This design was run with modified .lib files in place of the original ASAP7 PDK's. Gate delays, capacitances and power were changed (see the excerpt below), so these are not the results of the original ASAP7. The PDK's .lef, .gds and wire RC files are unchanged.

**src/rtl/tick_divider.sv**
```systemverilog
// tick_divider: single-clock timebase producing one-cycle enable pulses
// (base tick, 1 Hz tick, slow/fast time-set repeat tick), the seconds phase,
// and a 50 % blink level. No derived clocks; everything qualifies on clk.
module tick_divider #(
    parameter int unsigned CLK_HZ       = 12500,
    parameter int unsigned BASE_HZ      = 10,
    parameter int unsigned SET_SLOW_DIV = 5,
    parameter int unsigned SET_FAST_DIV = 2,
    localparam int unsigned PRE = CLK_HZ / BASE_HZ,
    localparam int unsigned PW  = (PRE > 1) ? $clog2(PRE) : 1,
    localparam int unsigned SW  = (BASE_HZ > 1) ? $clog2(BASE_HZ) : 1
) (
    input  logic          clk,
    input  logic          reset,
    input  logic          ena,
    input  logic          sync,
    input  logic          fast_set,
    output logic          tick_base,
    output logic          tick_1hz,
    output logic          tick_set,
    output logic          blink,
    output logic [SW-1:0] phase
);

    // Terminal values, all at counter width so every compare is unsigned.
    localparam logic [PW-1:0] PRE_LAST   = PW'(PRE - 1);
    localparam logic [SW-1:0] PHASE_LAST = SW'(BASE_HZ - 1);
    localparam logic [SW-1:0] BLINK_HALF = SW'(BASE_HZ / 2);
    localparam logic [SW-1:0] SLOW_LAST  = SW'(SET_SLOW_DIV - 1);
    localparam logic [SW-1:0] FAST_LAST  = SW'(SET_FAST_DIV - 1);

    logic [PW-1:0] pre_q, pre_d;
    logic [SW-1:0] phase_q, phase_d;
    logic [SW-1:0] setc_q, setc_d;
    logic          fast_q, fast_d;
    logic          tick_base_q, tick_base_d;
    logic          tick_1hz_q, tick_1hz_d;
    logic          tick_set_q, tick_set_d;
    logic          blink_q, blink_d;

    logic          pre_wrap;
    logic          phase_wrap;
    logic          setc_wrap;
    logic          mode_chg;
    logic [SW-1:0] setc_last;

    // Next-state: sync restart, freeze, prescale/phase/set counting, mode change.
    always_comb begin
        pre_d       = pre_q;
        phase_d     = phase_q;
        setc_d      = setc_q;
        fast_d      = fast_set;
        tick_base_d = 1'b0;
        tick_1hz_d  = 1'b0;
        tick_set_d  = 1'b0;

        setc_last  = fast_set ? FAST_LAST : SLOW_LAST;
        pre_wrap   = (pre_q == PRE_LAST);
        phase_wrap = (phase_q == PHASE_LAST);
        setc_wrap  = (setc_q == setc_last);
        mode_chg   = (fast_set != fast_q);

        if (sync) begin
            pre_d   = '0;
            phase_d = '0;
            setc_d  = '0;
        end else begin
            if (ena) begin
                if (pre_wrap) begin
                    pre_d       = '0;
                    tick_base_d = 1'b1;
                    phase_d     = phase_wrap ? '0 : phase_q + SW'(1);
                    tick_1hz_d  = phase_wrap;
                    setc_d      = setc_wrap ? '0 : setc_q + SW'(1);
                    tick_set_d  = setc_wrap;
                end else begin
                    pre_d = pre_q + PW'(1);
                end
            end
            // A rate switch restarts the set cadence, even while frozen.
            if (mode_chg) begin
                setc_d     = '0;
                tick_set_d = 1'b0;
            end
        end

        // Blink follows the phase the register will hold next cycle.
        blink_d = (phase_d < BLINK_HALF);
    end

    // State and output registers with synchronous active-high reset.
    always_ff @(posedge clk) begin
        if (reset) begin
            pre_q       <= '0;
            phase_q     <= '0;
            setc_q      <= '0;
            fast_q      <= fast_set;
            tick_base_q <= 1'b0;
            tick_1hz_q  <= 1'b0;
            tick_set_q  <= 1'b0;
            blink_q     <= 1'b1;
        end else begin
            pre_q       <= pre_d;
            phase_q     <= phase_d;
            setc_q      <= setc_d;
            fast_q      <= fast_d;
            tick_base_q <= tick_base_d;
            tick_1hz_q  <= tick_1hz_d;
            tick_set_q  <= tick_set_d;
            blink_q     <= blink_d;
        end
    end

    assign tick_base = tick_base_q;
    assign tick_1hz  = tick_1hz_q;
    assign tick_set  = tick_set_q;
    assign blink     = blink_q;
    assign phase     = phase_q;

endmodule

```
**config.mk**
```make
export PLATFORM = asap7
export DESIGN_NAME = tick_divider
export DESIGN_NICKNAME = d
export VERILOG_FILES = /design/src/rtl/tick_divider.sv
export SDC_FILE = /design/constraint.sdc
export NUM_CORES = 1
export LEC_CHECK = 0
export ABC_AREA = 1
export CAP_MARGIN = 20
export CORE_UTILIZATION = 45
export CORNER = WC
export CTS_CLUSTER_DIAMETER = 10
export CTS_CLUSTER_SIZE = 40
export DETAILED_ROUTE_END_ITERATION = 7
export DONT_BUFFER_PORTS = 1
export PLACE_DENSITY = 0.61
export SLEW_MARGIN = 20
export SYNTH_ARGS = -nofsm -noshare
export SYNTH_HDL_FRONTEND = slang
export SYNTH_SLANG_ARGS = --single-unit
export WC_NLDM_LIB_FILES = /design/modified/asap7sc7p5t_AO_RVT_SS_nldm_211120.lib /design/modified/asap7sc7p5t_INVBUF_RVT_SS_nldm_220122.lib /design/modified/asap7sc7p5t_OA_RVT_SS_nldm_211120.lib /design/modified/asap7sc7p5t_SIMPLE_RVT_SS_nldm_211120.lib /design/modified/asap7sc7p5t_SEQ_RVT_SS_nldm_220123.lib
```
**constraint.sdc**
```tcl
# times in ps, capacitances in fF
create_clock -name clk -period 564 [get_ports clk]
set_clock_uncertainty 10 [all_clocks]
set_input_delay 84.6 -clock clk [delete_from_list [all_inputs] [get_ports clk]]
set_output_delay 84.6 -clock clk [all_outputs]
set_load 1 [all_outputs]
```
**asap7_excerpts/config.mk**
```make
# Some lines of asap7/config.mk
# The design's config.mk overrides what is set with ?=.
export DONT_USE_CELLS          = *x1p*_ASAP7* *xp*_ASAP7*
export DONT_USE_CELLS          += SDF* ICG*
export IO_PLACER_H             ?= M4
export IO_PLACER_V             ?= M5
export MIN_ROUTING_LAYER       ?= M2
export MIN_CLK_ROUTING_LAYER   ?= M4
export MAX_ROUTING_LAYER       ?= M7
```
**asap7_excerpts/tech.lef**
```lef
# Some lines of asap7/lef/asap7_tech_1x_201209.lef
LAYER M1
  TYPE ROUTING ;
  DIRECTION VERTICAL ;
  PITCH 0.036 ;
  WIDTH 0.018 ;
END M1
LAYER M2
  TYPE ROUTING ;
  DIRECTION HORIZONTAL ;
  WIDTH 0.018 ;
  PITCH 0.045 0.036 ;
END M2
LAYER M3
  TYPE ROUTING ;
  DIRECTION VERTICAL ;
  PITCH 0.036 ;
  WIDTH 0.018 ;
END M3
LAYER M4
  TYPE ROUTING ;
  DIRECTION HORIZONTAL ;
  PITCH 0.048 ;
  WIDTH 0.024 ;
END M4
LAYER M5
  TYPE ROUTING ;
  DIRECTION VERTICAL ;
  PITCH 0.048 ;
  WIDTH 0.024 ;
END M5
LAYER M6
  TYPE ROUTING ;
  DIRECTION HORIZONTAL ;
  PITCH 0.064 ;
  WIDTH 0.032 ;
END M6
LAYER M7
  TYPE ROUTING ;
  DIRECTION VERTICAL ;
  PITCH 0.064 ;
  WIDTH 0.032 ;
  TYPE ROUTING ;
  DIRECTION VERTICAL ;
END M7
# Some lines of asap7/lef/asap7sc7p5t_28_R_1x_220121a.lef
SITE asap7sc7p5t
  CLASS CORE ;
  SIZE 0.054 BY 0.270 ;
END asap7sc7p5t
```
**asap7_excerpts/setRC.tcl**
```tcl
# Some lines of asap7/setRC.tcl
# Resistance in kohm and capacitance in fF, per um of wire. Final timing uses extracted values instead.
set_layer_rc -layer M2 -resistance 4.62311E-02 -capacitance 1.84542E-01
set_layer_rc -layer M3 -resistance 3.63251E-02 -capacitance 1.53955E-01
set_layer_rc -layer M4 -resistance 2.03083E-02 -capacitance 1.89434E-01
set_layer_rc -layer M5 -resistance 1.93005E-02 -capacitance 1.71593E-01
set_layer_rc -layer M6 -resistance 1.18619E-02 -capacitance 1.76146E-01
set_layer_rc -layer M7 -resistance 1.25311E-02 -capacitance 1.47030E-01
set_wire_rc -signal -resistance 3.23151E-02 -capacitance 1.73323E-01
set_wire_rc -clock -resistance 5.13971E-02 -capacitance 1.44549E-01
```
**asap7_excerpts/modified/cells.lib**
```liberty
/* modified .lib (not the original values) */
/* Excerpt of the modified library that the flow read. Cells: for some kinds of gate, the type with
   the most instances after synthesis of the first run. Some cells of the worst setup path after
   layout of the first run are included. Some of that path's arcs have their delay table, with only
   the index points near the path's slews and loads. Further tables are examples, with their first
   few index points only. All files have the units and conditions of the first. Other cells,
   attributes and tables are omitted. */
/* /design/modified/asap7sc7p5t_AO_RVT_SS_nldm_211120.lib (modified) */
library (asap7sc7p5t_AO_RVT_SS_nldm_211120) {
  delay_model : table_lookup;
  capacitive_load_unit (1,ff);
  leakage_power_unit : "1pW";
  time_unit : "1ps";
  voltage_unit : "1V";
  nom_voltage : 0.63;
  lu_table_template (delay_template_7x7_x1) {
    variable_1 : input_net_transition;
    variable_2 : total_output_net_capacitance;
  }
  power_lut_template (power_template_7x7_x1) {
    variable_1 : input_transition_time;
    variable_2 : total_output_net_capacitance;
  }
  cell (AO21x1_ASAP7_75t_R) {
    area : 0.08748;
    leakage_power () {
      value : 2473.13;
    }
    pin (Y) {
      direction : output;
      function : "(A1 * A2) + (B)";
      timing () {
        related_pin : "A1";
        timing_sense : positive_unate;
        timing_type : combinational;
        cell_rise (delay_template_7x7_x1) {
          index_1 ("5, 10, 20");
          index_2 ("0.72, 1.44, 2.88");
          values ( \
            "16.4354, 19.9327, 26.3762", \
            "17.2764, 20.7758, 27.2183", \
            "18.9031, 22.3797, 28.8243" \
          );
        }
      }
      internal_power () {
        related_pin : "B";
        when : "(!A1 * !A2)";
        rise_power (power_template_7x7_x1) {
          index_1 ("5, 10");
          index_2 ("0.72, 1.44");
          values ( \
            "0.0825674, 0.085276", \
            "0.0801757, 0.0829891" \
          );
        }
      }
    }
    pin (A1) {
      direction : input;
      capacitance : 0.596827;
      rise_capacitance : 0.596827;
      fall_capacitance : 0.58819;
    }
    pin (A2) {
      direction : input;
      capacitance : 0.612772;
      rise_capacitance : 0.612496;
      fall_capacitance : 0.612772;
    }
    pin (B) {
      direction : input;
      capacitance : 0.613804;
      rise_capacitance : 0.609396;
      fall_capacitance : 0.613804;
    }
  }
}
/* /design/modified/asap7sc7p5t_INVBUF_RVT_SS_nldm_220122.lib (modified) */
library (asap7sc7p5t_INVBUF_RVT_SS_nldm_211120) {
  lu_table_template (delay_template_7x7_x1) {
    variable_1 : input_net_transition;
    variable_2 : total_output_net_capacitance;
  }
  cell (BUFx12f_ASAP7_75t_R) {
    area : 0.26244;
    leakage_power () {
      value : 8826.01;
    }
    pin (Y) {
      direction : output;
      function : "A";
      timing () {
        related_pin : "A";
        timing_sense : positive_unate;
        timing_type : combinational;
        cell_rise (delay_template_7x7_x1) {
          index_1 ("5, 10");
          index_2 ("5.76, 11.52, 23.04");
          values ( \
            "19.0355, 22.6187, 28.9346", \
            "20.767, 24.3512, 30.6635" \
          );
        }
      }
    }
    pin (A) {
      direction : input;
      capacitance : 2.28458;
      rise_capacitance : 2.28458;
      fall_capacitance : 2.28356;
    }
  }
  cell (INVx1_ASAP7_75t_R) {
    area : 0.04374;
    leakage_power () {
      value : 530.369;
    }
    pin (Y) {
      direction : output;
      function : "!A";
    }
    pin (A) {
      direction : input;
      capacitance : 0.503526;
      rise_capacitance : 0.503526;
      fall_capacitance : 0.502957;
    }
  }
  cell (INVx2_ASAP7_75t_R) {
    area : 0.05832;
    pin (Y) {
      direction : output;
      function : "!A";
      timing () {
        related_pin : "A";
        timing_sense : negative_unate;
        timing_type : combinational;
        cell_rise (delay_template_7x7_x1) {
          index_1 ("20, 40, 80");
          index_2 ("1.44, 2.88");
          values ( \
            "15.7287, 21.1337", \
            "20.8231, 28.3868", \
            "27.5087, 37.9874" \
          );
        }
      }
    }
    pin (A) {
      direction : input;
      capacitance : 0.965143;
      rise_capacitance : 0.965143;
      fall_capacitance : 0.963655;
    }
  }
}
/* /design/modified/asap7sc7p5t_OA_RVT_SS_nldm_211120.lib (modified) */
library (asap7sc7p5t_OA_RVT_SS_nldm_211120) {
  lu_table_template (delay_template_7x7_x1) {
    variable_1 : input_net_transition;
    variable_2 : total_output_net_capacitance;
  }
  cell (OA21x2_ASAP7_75t_R) {
    area : 0.10206;
    leakage_power () {
      value : 2919.95;
    }
    pin (Y) {
      direction : output;
      function : "(A1 * B) + (A2 * B)";
      timing () {
        related_pin : "A1";
        timing_sense : positive_unate;
        timing_type : combinational;
        cell_rise (delay_template_7x7_x1) {
          index_1 ("5, 10, 20");
          index_2 ("1.44, 2.88, 5.76");
          values ( \
            "18.4204, 21.9597, 28.1372", \
            "19.3543, 22.8985, 29.0781", \
            "21.4602, 24.9876, 31.1718" \
          );
        }
      }
    }
    pin (A1) {
      direction : input;
      capacitance : 0.584826;
      rise_capacitance : 0.579497;
      fall_capacitance : 0.584826;
    }
    pin (A2) {
      direction : input;
      capacitance : 0.618933;
      rise_capacitance : 0.618933;
      fall_capacitance : 0.618045;
    }
    pin (B) {
      direction : input;
      capacitance : 0.606033;
      rise_capacitance : 0.606033;
      fall_capacitance : 0.599124;
    }
  }
}
/* /design/modified/asap7sc7p5t_SIMPLE_RVT_SS_nldm_211120.lib (modified) */
library (asap7sc7p5t_SIMPLE_RVT_SS_nldm_211120) {
  lu_table_template (delay_template_7x7_x1) {
    variable_1 : input_net_transition;
    variable_2 : total_output_net_capacitance;
  }
  power_lut_template (power_template_7x7_x1) {
    variable_1 : input_transition_time;
    variable_2 : total_output_net_capacitance;
  }
  cell (AND3x1_ASAP7_75t_R) {
    area : 0.08748;
    leakage_power () {
      value : 1869.67;
    }
    pin (Y) {
      direction : output;
      function : "(A * B * C)";
      internal_power () {
        related_pin : "C";
        rise_power (power_template_7x7_x1) {
          index_1 ("5, 10, 20");
          index_2 ("0.72, 1.44");
          values ( \
            "0.0686553, 0.0712066", \
            "0.0670169, 0.0695115", \
            "0.0647346, 0.0670712" \
          );
        }
      }
    }
    pin (A) {
      direction : input;
      capacitance : 0.581588;
      rise_capacitance : 0.579869;
      fall_capacitance : 0.581588;
    }
    pin (B) {
      direction : input;
      capacitance : 0.541801;
      rise_capacitance : 0.541801;
      fall_capacitance : 0.532103;
    }
    pin (C) {
      direction : input;
      capacitance : 0.540964;
      rise_capacitance : 0.540964;
      fall_capacitance : 0.529392;
    }
  }
  cell (AND3x2_ASAP7_75t_R) {
    area : 0.10206;
    pin (Y) {
      direction : output;
      function : "(A * B * C)";
      timing () {
        related_pin : "C";
        timing_sense : positive_unate;
        timing_type : combinational;
        cell_rise (delay_template_7x7_x1) {
          index_1 ("10, 20");
          index_2 ("1.44, 2.88");
          values ( \
            "26.8989, 31.0732", \
            "28.2041, 32.3909" \
          );
        }
      }
    }
    pin (A) {
      direction : input;
      capacitance : 0.580952;
      rise_capacitance : 0.58077;
      fall_capacitance : 0.580952;
    }
    pin (B) {
      direction : input;
      capacitance : 0.540051;
      rise_capacitance : 0.540051;
      fall_capacitance : 0.529961;
    }
    pin (C) {
      direction : input;
      capacitance : 0.574755;
      rise_capacitance : 0.574755;
      fall_capacitance : 0.563533;
    }
  }
  cell (NAND2x1_ASAP7_75t_R) {
    area : 0.08748;
    leakage_power () {
      value : 1417.66;
    }
    pin (Y) {
      direction : output;
      function : "(!A) + (!B)";
      timing () {
        related_pin : "A";
        timing_sense : negative_unate;
        timing_type : combinational;
        cell_rise (delay_template_7x7_x1) {
          index_1 ("5, 10, 20");
          index_2 ("0.72, 1.44, 2.88");
          values ( \
            "14.6433, 19.2865, 28.3773", \
            "16.2518, 20.9348, 30.0633", \
            "19.7125, 24.3672, 33.4959" \
          );
        }
      }
    }
    pin (A) {
      direction : input;
      capacitance : 1.20237;
      rise_capacitance : 1.20237;
      fall_capacitance : 1.16015;
    }
    pin (B) {
      direction : input;
      capacitance : 1.20178;
      rise_capacitance : 1.20166;
      fall_capacitance : 1.20178;
    }
  }
  cell (NOR2x1_ASAP7_75t_R) {
    area : 0.08748;
    leakage_power () {
      value : 1447.21;
    }
    pin (Y) {
      direction : output;
      function : "(!A * !B)";
      timing () {
        related_pin : "A";
        timing_sense : negative_unate;
        timing_type : combinational;
        cell_rise (delay_template_7x7_x1) {
          index_1 ("5, 10, 20");
          index_2 ("0.72, 1.44");
          values ( \
            "15.0603, 20.0824", \
            "16.8229, 21.8823", \
            "19.8744, 24.9715" \
          );
        }
      }
    }
    pin (A) {
      direction : input;
      capacitance : 0.902597;
      rise_capacitance : 0.876568;
      fall_capacitance : 0.902597;
    }
    pin (B) {
      direction : input;
      capacitance : 0.917428;
      rise_capacitance : 0.917428;
      fall_capacitance : 0.915774;
    }
  }
  cell (OR2x2_ASAP7_75t_R) {
    area : 0.08748;
    leakage_power () {
      value : 2812.29;
    }
    pin (Y) {
      direction : output;
      function : "(A) + (B)";
      timing () {
        related_pin : "A";
        timing_sense : positive_unate;
        timing_type : combinational;
        cell_rise (delay_template_7x7_x1) {
          index_1 ("5, 10, 20");
          index_2 ("1.44, 2.88");
          values ( \
            "29.9503, 36.0425", \
            "32.1123, 38.1987", \
            "36.2089, 42.2796" \
          );
        }
      }
    }
    pin (A) {
      direction : input;
      capacitance : 0.491955;
      rise_capacitance : 0.483229;
      fall_capacitance : 0.491955;
    }
    pin (B) {
      direction : input;
      capacitance : 0.506294;
      rise_capacitance : 0.506294;
      fall_capacitance : 0.505248;
    }
  }
}
/* /design/modified/asap7sc7p5t_SEQ_RVT_SS_nldm_220123.lib (modified) */
library (asap7sc7p5t_SEQ_RVT_SS_nldm_220123) {
  lu_table_template (delay_template_7x7) {
    variable_1 : input_net_transition;
    variable_2 : total_output_net_capacitance;
  }
  power_lut_template (passive_power_template_7x1) {
    variable_1 : input_transition_time;
  }
  cell (DFFHQNx1_ASAP7_75t_R) {
    area : 0.2916;
    leakage_power () {
      value : 4281.61;
    }
    pin (QN) {
      direction : output;
      function : "IQN";
      timing () {
        related_pin : "CLK";
        timing_sense : non_unate;
        timing_type : rising_edge;
        cell_fall (delay_template_7x7) {
          index_1 ("40, 80, 160");
          index_2 ("2.88, 5.76");
          values ( \
            "104.643, 124.08", \
            "115.48, 134.915", \
            "130.698, 150.134" \
          );
        }
      }
    }
    pin (CLK) {
      direction : input;
      capacitance : 0.477903;
      rise_capacitance : 0.477827;
      fall_capacitance : 0.477903;
      internal_power () {
        when : "(!D * !QN)";
        fall_power (passive_power_template_7x1) {
          index_1 ("5, 10, 20");
          values ( \
            "0.311398, 0.309947, 0.30712" \
          );
        }
      }
    }
    pin (D) {
      direction : input;
      capacitance : 0.561457;
      rise_capacitance : 0.561457;
      fall_capacitance : 0.554963;
    }
    ff (IQN,IQNN) {
      clocked_on : "CLK";
      next_state : "!D";
    }
  }
}
```
The following results are with the modified .lib, not the original.
# [The excerpt's cells in the synthesized netlist of the first run]
[synth_cells_by_type] cell="INVx1" count=25 area_um2=1.094
[synth_cells_by_type] cell="DFFHQNx1" count=24 area_um2=6.998
[synth_cells_by_type] cell="AND3x1" count=21 area_um2=1.837
[synth_cells_by_type] cell="AO21x1" count=13 area_um2=1.137
[synth_cells_by_type] cell="OA21x2" count=8 area_um2=0.816
[synth_cells_by_type] cell="NOR2x1" count=8 area_um2=0.700
[synth_cells_by_type] cell="INVx2" count=6 area_um2=0.350
[synth_cells_by_type] cell="AND3x2" count=3 area_um2=0.306
[synth_cells_by_type] cell="NAND2x1" count=3 area_um2=0.262
[synth_cells_by_type] cell="BUFx12f" count=1 area_um2=0.262
[synth_cells_by_type] cell="OR2x2" count=1 area_um2=0.087
[synth_cells_by_type] cell="types not in the excerpt (14)" count=45 area_um2=5.249
[synth_cells_by_type] cell="total" count=158 area_um2=19.100

# [Worst setup path after layout of the first run, arc by arc]
# With extracted wires. A load is pins plus wire; the timer also models wire resistance, so a delay can differ from the table's value at that load.
[layout_path_start] path_type="flip-flop to flip-flop" launch_clk_at_ps=66.5
[layout_path_arcs] cell="DFFHQNx1" pins="CLK to QN" edge_in_out="rise to fall" input_wire_delay_ps=0.0 input_slew_ps=56.3 load_cap_fF=3.02 cell_delay_ps=109.9 out_arrival_ps=176.5
[layout_path_arcs] cell="INVx2" pins="A to Y" edge_in_out="fall to rise" input_wire_delay_ps=0.2 input_slew_ps=57.8 load_cap_fF=2.15 cell_delay_ps=28.1 out_arrival_ps=204.7
[layout_path_arcs] cell="AND2x2" pins="B to Y" edge_in_out="rise to rise" input_wire_delay_ps=0.2 input_slew_ps=33.9 load_cap_fF=0.56 cell_delay_ps=21.3 out_arrival_ps=226.2
[layout_path_arcs] cell="AND2x2" pins="B to Y" edge_in_out="rise to rise" input_wire_delay_ps=0.0 input_slew_ps=9.1 load_cap_fF=1.41 cell_delay_ps=18.4 out_arrival_ps=244.6
[layout_path_arcs] cell="AND3x2" pins="A to Y" edge_in_out="rise to rise" input_wire_delay_ps=0.1 input_slew_ps=11.4 load_cap_fF=10.08 cell_delay_ps=45.7 out_arrival_ps=290.4
[layout_path_arcs] cell="AND3x4" pins="A to Y" edge_in_out="rise to rise" input_wire_delay_ps=1.0 input_slew_ps=54.5 load_cap_fF=2.10 cell_delay_ps=30.7 out_arrival_ps=322.1
[layout_path_arcs] cell="AO21x1" pins="A1 to Y" edge_in_out="rise to rise" input_wire_delay_ps=0.2 input_slew_ps=12.6 load_cap_fF=0.62 cell_delay_ps=17.2 out_arrival_ps=339.6
[layout_path_arcs] cell="AND3x2" pins="C to Y" edge_in_out="rise to rise" input_wire_delay_ps=0.0 input_slew_ps=11.2 load_cap_fF=0.61 cell_delay_ps=24.6 out_arrival_ps=364.2
[layout_path_end] t_arrival_ps=364.3 required_time_ps=602.0 slack_ps=237.7

The following results are with the modified .lib, not the original.
==> results_dict.tcl, run 1 <==
set metrics [dict create \
    drtIter0Drc 6 \
    leakagePower_nw 334 \
    wire_per_inst_um 1.40 \
    cts-root-buf "BUFx2" \
    clockBufferDepth 2 \
    power_uw 45.8 \
    avgSynthCellArea_um2 0.121 \
    dieHeight_um 8.51 \
    drv_cap 0 \
    drc_errors 0 \
    yosysTopAreaCell "DFFHQNx1" \
    p_sw_uw 13.3 \
    fin_nets 170 \
    p_int_uw 32.1 \
    worst-path-buf-inv 1 \
    place.gp.congestion 0.503 \
    combinationalPowerShare_pct 6.5 \
    syn_nets 163 \
    viasPerCell 5.78 \
    vdd_drop_max_uv 741 \
    io_buffers 0 \
    max_slew_margin_pct 68.5 \
    pwr_density_cell_nw_per_um2 2230 \
    grt_overflow_total 0 \
    io_pins 13 \
    holdCritPathClass "in -> reg" \
    status "completed" \
    route.final.wire_length_um 292 \
    ys_types 25 \
    pwr-share-seq_pct 59.9 \
    setup_viol 0 \
    cp.depth 7 \
    fin_crit_ps 326 \
    die_area_um2 72.5 \
    drt-m2-wl_um 114 \
    ys.flop_type "DFFHQNx1" \
    grt_usage_pct 5.60 \
    ys_ff_latch 24 \
    hpwl_um 228 \
    post-cts-setup-buffers 0 \
    syn-cell-area_um2 19.1 \
    fmax_mhz 3060 \
    swShare_pct 29.1 \
    num_vias 1208 \
    critPathRequiredTime_ps 602 \
    startpoint_type "flip-flop" \
    start_util_pct 47.5 \
    rsz0062_at_grt "no" \
    crit_path_cell_trace "INVx2 -> AND2x2 -> AND2x2 -> AND3x2 -> AND3x4 -> AO21x1 -> AND3x2" \
    die_x_um 8.51 \
    worst_path_dominant_cell_family "simple AND/OR/NAND/NOR gates" \
    pwr-share-clk_pct 33.6 \
    ys_async_sr_fraction_pct 0 \
    core_area_um2 40.2 \
    grt_pass1_vias 1211 \
    hold_path_depth 2 \
    crit_type "reg -> reg" \
    synth.area.top_cells "DFFHQNx1 37%, AND3x1 9.6%, AND2x2 6.9%, AO21x1 6.0%, INVx1 5.7%" \
    ant_nets 0 \
    cts.sinks 24 \
    rr_worst_depth 7 \
    m4WireLength_um 22 \
    fillCellCount 222 \
    worstSetupEndpointType "flip-flop" \
    htreeDepth 1 \
    numCtsBuffers 3 \
    setup_ws_ps 238 \
    final_hold_viol_count 0 \
    synth.top_cell.area_share_pct 36.6 \
    finalCritPeriodShare_pct 57.9 \
    firstDrtPassIters 2 \
    finalMaxSlewViolations 0 \
    synth_commonest_cells "25 x INVx1, 24 x DFFHQNx1, 21 x AND3x1" \
    cp_slowest_cell "DFFHQNx1" \
    place_ws_ps 247 \
    drive_above_1_share_pct 31.3 \
    yosysMostFrequentCell "INVx1" \
    worst_path_largest_cell_delay_ps 110 \
    ys_warn_count 1 \
    path_clk_slew_ps 56 \
    rows 23 \
    diodes 0 \
    grt_max_degree 13 \
    routed-wl-m3_um 144 \
    setup_tns_ps 0 \
    cts_tree "done" \
    path_max_fanout 10 \
    synthToLayoutAreaGrowth_pct 7.56 \
    synthCells 158 \
    grt_pass1_wl_um 509 \
    clock_latency_ps 67 \
    ys_seq_area_share_pct 36.6 \
    cp_data_arrival_time_ps 364 \
    tightest_slew_ps 101 \
]
per-layer routing:
metal,track usage [%],up-vias,share of wire [%]
M1,-,525,-
M2,11.7,629,39
M3,11.5,42,49
M4,2.50,12,7.5
M5,1.44,0,3.4
M6,0,0,0
M7,0,-,0
kinds of logic after synthesis:
family | synth area share [%]
buffers and inverters | 10.2
AOI/OAI and AO/OA | 18.5
and+or+nand+nor | 34.7
DFF | 36.6
worst paths after layout:
path / start / to / slack, ps
worst max-delay path: pre_q[6] / setc_q[3] / 238
worst min-delay path: ena / pre_q[1] / 9
worst max register to register: pre_q[6] / setc_q[3] / 238
worst min register to register: pre_q[9] / pre_q[9] / 81
repair_timing:
item	in CTS	in global routing
hold buffers	4	0
resized for setup	0	0
hold endpoints to repair	4	0
final cells by class:
cell class / instances / area (um^2) / share of cell area [%]
Multi-Input combinational cell: 100 / 10.2 / 49.5
Sequential cell: 24 / 7.00 / 34.1
Inverter: 32 / 1.53 / 7.45
Tap cell: 46 / 1.34 / 6.53
Timing Repair Buffer: 4 / 0.292 / 1.42
Clock buffer: 3 / 0.219 / 1.06
power by group through the flow:
| stage | Clock [mW] | Sequential [mW] | Combinational (mW) |
|---|---|---|---|
| after floorplan | 0 | 0.0286 | 0.00233 |
| after global placement | 0 | 0.0286 | 0.00258 |
| after detailed placement | 0 | 0.0286 | 0.00257 |
| after CTS | 0.0160 | 0.0274 | 0.00299 |
| after global routing | 0.0170 | 0.0275 | 0.00311 |
| final | 0.0154 | 0.0274 | 0.00298 |
flip-flops by register name (all words and copies together), names as in the netlist:
name	count
phase	4
tick_1hz	1
blink	1
fast_q	1
setc_q	4
tick_base	1
pre_q	11
tick_set	1
placed cells by master (no fill, tap or decap), types with 3 or more instances in the layout:
master	instances
AND2x4	3
NAND2x1	3
AND4x1	4
AND3x2	3
INVx1	25
DFFHQNx1	24
OAI21x1	4
INVx2	6
NOR2x2	3
AOI21x1	6
NOR2x1	8
AO21x1	13
OA21x2	8
AND2x2	15
AND3x1	21
BUFx2	7
metrics by stage:
| stage | cells | hold slack (ps) | instance area (um^2) | util [%] |
|---|---|---|---|---|
| floorplan | 158 | 58.3 | 19.1 | - |
| global placement | 202 | 58.7 | 20.0 | 49.8 |
| detailed placement | 202 | 58.7 | 20.0 | 49.8 |
| CTS | 209 | 5.46 | 20.5 | 51.1 |
| global route | 209 | 2.36 | 20.5 | 51.1 |
| finish | 209 | 8.70 | 20.5 | 51.1 |
Power figures use the tool's default switching activity.
==> inputs of run 2 (changes only) <==
--- a/config.mk
+++ b/config.mk
@@ -5,7 +5,7 @@
 export SDC_FILE = /design/constraint.sdc
 export NUM_CORES = 1
 export LEC_CHECK = 0
-export ABC_AREA = 1
+export ABC_AREA = 0
 export CAP_MARGIN = 20
 export CORE_UTILIZATION = 45
 export CORNER = WC
==> constraint.sdc (replaced) <==
# times in ps, capacitances in fF
create_clock -name clk -period 333 [get_ports clk]
set_clock_uncertainty 10 [all_clocks]
set_input_delay 49.95 -clock clk [delete_from_list [all_inputs] [get_ports clk]]
set_output_delay 49.95 -clock clk [all_outputs]
set_load 1 [all_outputs]
The following results are with the modified .lib, not the original.
==> run 2 against run 1 <==
Compared with the run above: the run now ends with setup timing unresolved; setup slack got worse by 310 ps; largest cell class unchanged; via count rose by 3.2%; cell count rose by 7.2%; highest routed layer unchanged.
==> results_dict.tcl, run 2 <==
set metrics [dict create \
    status "complete, but fails checks" \
    failed_checks "setup timing" \
    htreeDepth 1 \
    diodes 0 \
    synth.top_cell.area_share_pct 41.0 \
    synth_commonest_cells "24 x DFFHQNx1, 17 x INVx1, 12 x AND3x1" \
    final_hold_viol_count 0 \
    leakagePower_nw 339 \
    crit_type "reg -> reg" \
    grt_max_degree 14 \
    critPathRequiredTime_ps 371 \
    place_ws_ps -60.9 \
    numCtsBuffers 3 \
    core_area_um2 36.2 \
    largest_reg_flops 11 \
    yosys.area_share.simple_pct 36.2 \
    path_max_fanout 7 \
    synth.area.top_cells "DFFHQNx1 41%, AND3x1 6.1%, NAND2x1 5.1%, OR3x1 4.6%, INVx1 4.4%" \
    cp_data_arrival_time_ps 444 \
    wire_per_inst_um 1.31 \
    syn_nets 138 \
    place.gp.congestion 0.468 \
    clock_latency_ps 68 \
    fin_util_pct 61.2 \
    synthToLayoutAreaGrowth_pct 29.8 \
    grt_usage_pct 5.96 \
    drive_above_1_share_pct 43.9 \
    io_pins 13 \
    cts.sinks 24 \
    startpoint_type "flip-flop" \
    ant_nets 0 \
    ys_seq_area_share_pct 41.0 \
    synthCells 133 \
    route.final.wire_length_um 294 \
    yosysMostFrequentCell "DFFHQNx1" \
    hp-start "reset" \
    rr_startpoint "pre_q[4]" \
    ys_ff_latch 24 \
    layout_commonest_cell "BUFx2" \
    max_slew_margin_pct 53.3 \
    hold_path_depth 2 \
    ys_types 25 \
    worstSetupEndpointType "flip-flop" \
    grt_pass1_vias 1275 \
    rsz0062_at_grt "yes" \
    cts-root-buf "BUFx2" \
    final_cells 224 \
    drtIter0Drc 4 \
    path_clk_slew_ps 62 \
    fmax_mhz 2470 \
    tightest_slew_ps 150 \
    synth_xor_xnor_area_share_pct 6.74 \
    setup_ws_ps -72.3 \
    firstDrtPassIters 4 \
    grt_overflow_total 0 \
    grt_pass1_wl_um 518 \
    setup_viol 14 \
    multi_input_area_um2 9.33 \
    die_x_um 8.16 \
    worstReg2RegEnd "pre_q[6]" \
    synth_compound_area_share_pct 9.90 \
    final_cell_mix "43 x BUFx2, 24 x DFFHQNx1, 16 x INVx1" \
    synth_comb_area_leader "simple AND/OR/NAND/NOR gates" \
    hpwl_um 233 \
    die_area_um2 66.6 \
    vdd_drop_max_uv 1450 \
    drc_errors 0 \
    holdPathEnd "pre_q[7]" \
    fin_nets 186 \
    avgSynthCellArea_um2 0.128 \
    cts_tree "done" \
    finalMaxSlewViolations 0 \
    num_vias 1247 \
    ys_warn_count 1 \
    seq_area_um2 7.00 \
    holdCritPathClass "in -> reg" \
    top_register "pre_q" \
    syn-cell-area_um2 17.1 \
    drv_cap 0 \
    placedCellCount 208 \
    start_util_pct 47.1 \
    io_buffers 0 \
    yosys.area_share.adder_pct 0 \
    dieHeight_um 8.16 \
    clockBufferDepth 2 \
    viasPerCell 5.57 \
    fillCellCount 194 \
    ys.flop_type "DFFHQNx1" \
    rows 22 \
    rr_worst_depth 5 \
    ys_async_sr_fraction_pct 0 \
    pwr_density_cell_nw_per_um2 3640 \
    reg2reg_slack_ps -72 \
    yosysTopAreaCell "DFFHQNx1" \
    finalCritPeriodShare_pct 122 \
    fin_crit_ps 405 \
    whs_ps 4.86 \
]
==> run 2: changes by cell type after synthesis, sizes merged, moves of 4 or more <==
cell / delta
AND2: -10
AND3: -14
AO21: -7
AOI21: -5
INV: -12
NAND2: +7
NOR2: -8
OA21: -6
OR3: +9
OR4: +6
XNOR2: +4
==> run 2: worst max-delay path, stage by stage (launching register included) <==
cell and delay, ps:
DFFHQNx1 97, OR3x1 57, OR4x1 87, OR2x2 61
XOR2x2 51, AND3x1 22
==> run 2: through the flow <==
stage | cell area (um^2) | setup TNS (ps) | power (mW)
floorplan | 17.2 | -579 | 0.0516
global placement | 20.7 | -413 | 0.0527
detailed placement | 20.7 | -462 | 0.0528
CTS | 21.8 | -537 | 0.0802
global route | 22.2 | -653 | 0.0825
finish | 22.2 | -573 | 0.0806
==> run 2: how the worst max path moves through the flow <==
stage,to,from,cells past startpoint
global placement,pre_q[10],pre_q[2],5
detailed placement,pre_q[10],pre_q[2],5
global route,pre_q[8],pre_q[2],5
floorplan,phase[3],pre_q[9],5
finish,pre_q[6],pre_q[4],5
CTS,pre_q[10],pre_q[2],5
==> run 2: kinds of logic after synthesis <==
group / count (synthesis)
AND/OR/NAND/NOR: 64
flip-flops: 24
XOR/XNOR: 7
buffers and inverters: 22
AO/OA/AOI/OAI: 16
==> run 2: final cells by class <==
cell class / instances / share of cell area [%]
Clock buffer: 3 / 0.986
Clock inverter: 1 / 0.263
Inverter: 20 / 4.21
Multi-Input combinational cell: 87 / 42.1
Sequential cell: 24 / 31.6
Tap cell: 44 / 5.79
Timing Repair Buffer: 45 / 15.1
==> run 2: report_power, final <==
group | switching [mW] | internal [mW]
registers | 0.000229 | 0.0462
logic | 0.00301 | 0.00244
clock network | 0.0214 | 0.00704
total | 0.0247 | 0.0556
==> run 2: metal layers <==
metal / share of wire [%] / wire (um) / track usage [%]
M3: 49 / 144 / 12.8
M2: 42 / 124 / 12.6
M7: 0 / 0 / 0
M5: 2.7 / 8 / 1.95
M4: 5.4 / 16 / 1.61
M6: 0 / 0 / 0
==> run 2: repair_timing <==
action	4_1_cts	5_1_grt
gates resized for setup	4	3
hold buffers	7	2
hold endpoints to repair	5	2
endpoints found under the setup margin	15	14
setup buffers	3	1
pin swaps	5	4
==> inputs of run 3 (changes only) <==
--- a/config.mk
+++ b/config.mk
@@ -7,12 +7,14 @@
 export LEC_CHECK = 0
 export ABC_AREA = 0
 export CAP_MARGIN = 20
+export CORE_ASPECT_RATIO = 1.25
 export CORE_UTILIZATION = 45
 export CORNER = WC
 export CTS_CLUSTER_DIAMETER = 10
 export CTS_CLUSTER_SIZE = 40
 export DETAILED_ROUTE_END_ITERATION = 7
 export DONT_BUFFER_PORTS = 1
+export GPL_ROUTABILITY_DRIVEN = 0
 export PLACE_DENSITY = 0.61
 export SLEW_MARGIN = 20
 export SYNTH_ARGS = -nofsm -noshare
==> constraint.sdc (replaced) <==
# times in ps, capacitances in fF
create_clock -name clk -period 430 [get_ports clk]
set_clock_uncertainty 10 [all_clocks]
set_input_delay 64.5 -clock clk [delete_from_list [all_inputs] [get_ports clk]]
set_output_delay 64.5 -clock clk [all_outputs]
set_load 1 [all_outputs]
The following results are with the modified .lib, not the original.
==> run 3 against run 2 <==
Compared with the run above: the run now ends clean; cell count is 9.8% lower; total power is 26% lower; non-clock buffer count shrank 27; hold slack lost 1.3 ps; die area increased by 0.22%; final area shrank 10%; critical path type unchanged; largest power group unchanged; highest routed layer unchanged.
==> results_dict.tcl, run 3 (synthesis gave the netlist of run 2 again) <==
set metrics [dict create \
    leakagePower_nw 299 \
    final_cell_mix "24 x DFFHQNx1, 21 x BUFx2, 17 x INVx1" \
    tightest_slew_ps 199 \
    core_area_um2 36.8 \
    power_uw 59.9 \
    final_cells 202 \
    drv_cap 0 \
    die_x_um 7.51 \
    cp.depth 5 \
    htreeDepth 1 \
    placedCellCount 195 \
    io_buffers 0 \
    rsz0062_at_grt "no" \
    grt_pass1_wl_um 478 \
    layout_commonest_cell "DFFHQNx1" \
    drive_above_1_share_pct 30.9 \
    path_max_fanout 7 \
    vdd_drop_max_uv 1420 \
    rr_startpoint "pre_q[3]" \
    crit_path_cell_trace "OR3x1 -> OR4x2 -> OR2x2 -> XOR2x2 -> AND3x1" \
    grt_usage_pct 5.50 \
    place_ws_ps 19.3 \
    drtIter0Drc 11 \
    fillCellCount 208 \
    numCtsBuffers 3 \
    wire_per_inst_um 1.41 \
    cts.sinks 24 \
    dieHeight_um 8.89 \
    grt_max_degree 17 \
    grt_overflow_total 0 \
    place_area_um2 19.4 \
    startpoint_type "flip-flop" \
    cp_data_arrival_time_ps 453 \
    viasPerCell 6.01 \
    finalCritPeriodShare_pct 96.6 \
    firstDrtPassIters 2 \
    fmax_mhz 2410 \
    final_area_um2 19.9 \
    hp-start "ena" \
    num_vias 1214 \
    die_area_um2 66.8 \
    clockBufferDepth 2 \
    start_util_pct 46.4 \
    worst_path_dominant_cell_family "simple AND/OR/NAND/NOR gates" \
    pwr_density_cell_nw_per_um2 3000 \
    fin_crit_ps 415 \
    largest_reg_flops 11 \
    worstSetupEndpointType "flip-flop" \
    crit_type "reg -> reg" \
    max_slew_margin_pct 37.9 \
    grt_pass1_vias 1178 \
    diodes 0 \
    drc_errors 0 \
    final_hold_viol_count 0 \
    path_clk_slew_ps 57 \
    setup_ws_ps 14.6 \
    io_pins 13 \
    rows 25 \
    hpwl_um 219 \
    hold_path_depth 3 \
    cts_tree "done" \
    setup_tns_ps 0 \
    synthToLayoutAreaGrowth_pct 16.7 \
    route.final.wire_length_um 285 \
    ant_nets 0 \
    crit_path_start "pre_q[3]" \
    clock_latency_ps 67 \
    critPathRequiredTime_ps 467 \
    status "completed" \
    finalMaxSlewViolations 0 \
    holdCritPathClass "in -> reg" \
    worst-path-buf-inv 0 \
    fin_nets 159 \
    cp_slowest_cell "OR4x2" \
    cts-root-buf "BUFx2" \
    top_register "pre_q" \
    worst_path_largest_cell_delay_ps 101 \
    reg2reg_slack_ps 15 \
    setup_viol 0 \
    rr_worst_depth 5 \
]
## run 3: power by group
group	switching [mW]	leakage (nW)	total [mW]	internal, mW
registers	0.000219	84.0	0.0360	0.0357
clock network	0.0156	2.21	0.0206	0.00495
logic	0.00196	213	0.00333	0.00116
## run 3: what timing repair did
item                                    4_1_cts  5_1_grt
endpoints found under the setup margin        0        1
gates resized for setup                       0        1
hold buffers                                  3        1
hold endpoints to repair                      4        1
setup buffers                                 0        0
## run 3: through the flow
step | util (%) | hold slack, ps
floorplan | - | 38.2
global placement | 52.8 | 38.4
detailed placement | 52.8 | 38.4
CTS | 53.9 | 1.25
global route | 54.2 | 3.40
finish | 54.2 | 3.51
## run 3: worst paths after layout
| kind | end |
|---|---|
| setup / recovery | pre_q[6] |
| hold / removal | pre_q[0] |
| setup reg to reg | pre_q[6] |
| hold reg to reg | setc_q[1] |
## run 3: area by class of cell
type	count	area, um^2	area share [%]
clock buffer	3	0.219	1.10
tap	50	1.46	7.31
multi-input combinational	87	9.04	45.3
timing repair buffer	18	1.31	6.58
sequential	24	7.00	35.1
inverter	20	0.919	4.61
## run 3: tightest hold or removal path, cell delays in order
cell     delay (ps)
INVx1            17
NAND2x1          15
AND3x1           15
## run 3: routing by layer
| layer | wire (um) | GRT usage, % | up-vias |
|---|---|---|---|
| M1 | - | - | 492 |
| M2 | 115 | 11.2 | 673 |
| M3 | 147 | 11.7 | 38 |
| M4 | 10 | 1.52 | 11 |
| M5 | 11 | 2.03 | 0 |
| M6 | 0 | 0 | 0 |
| M7 | 0 | 0 | - |
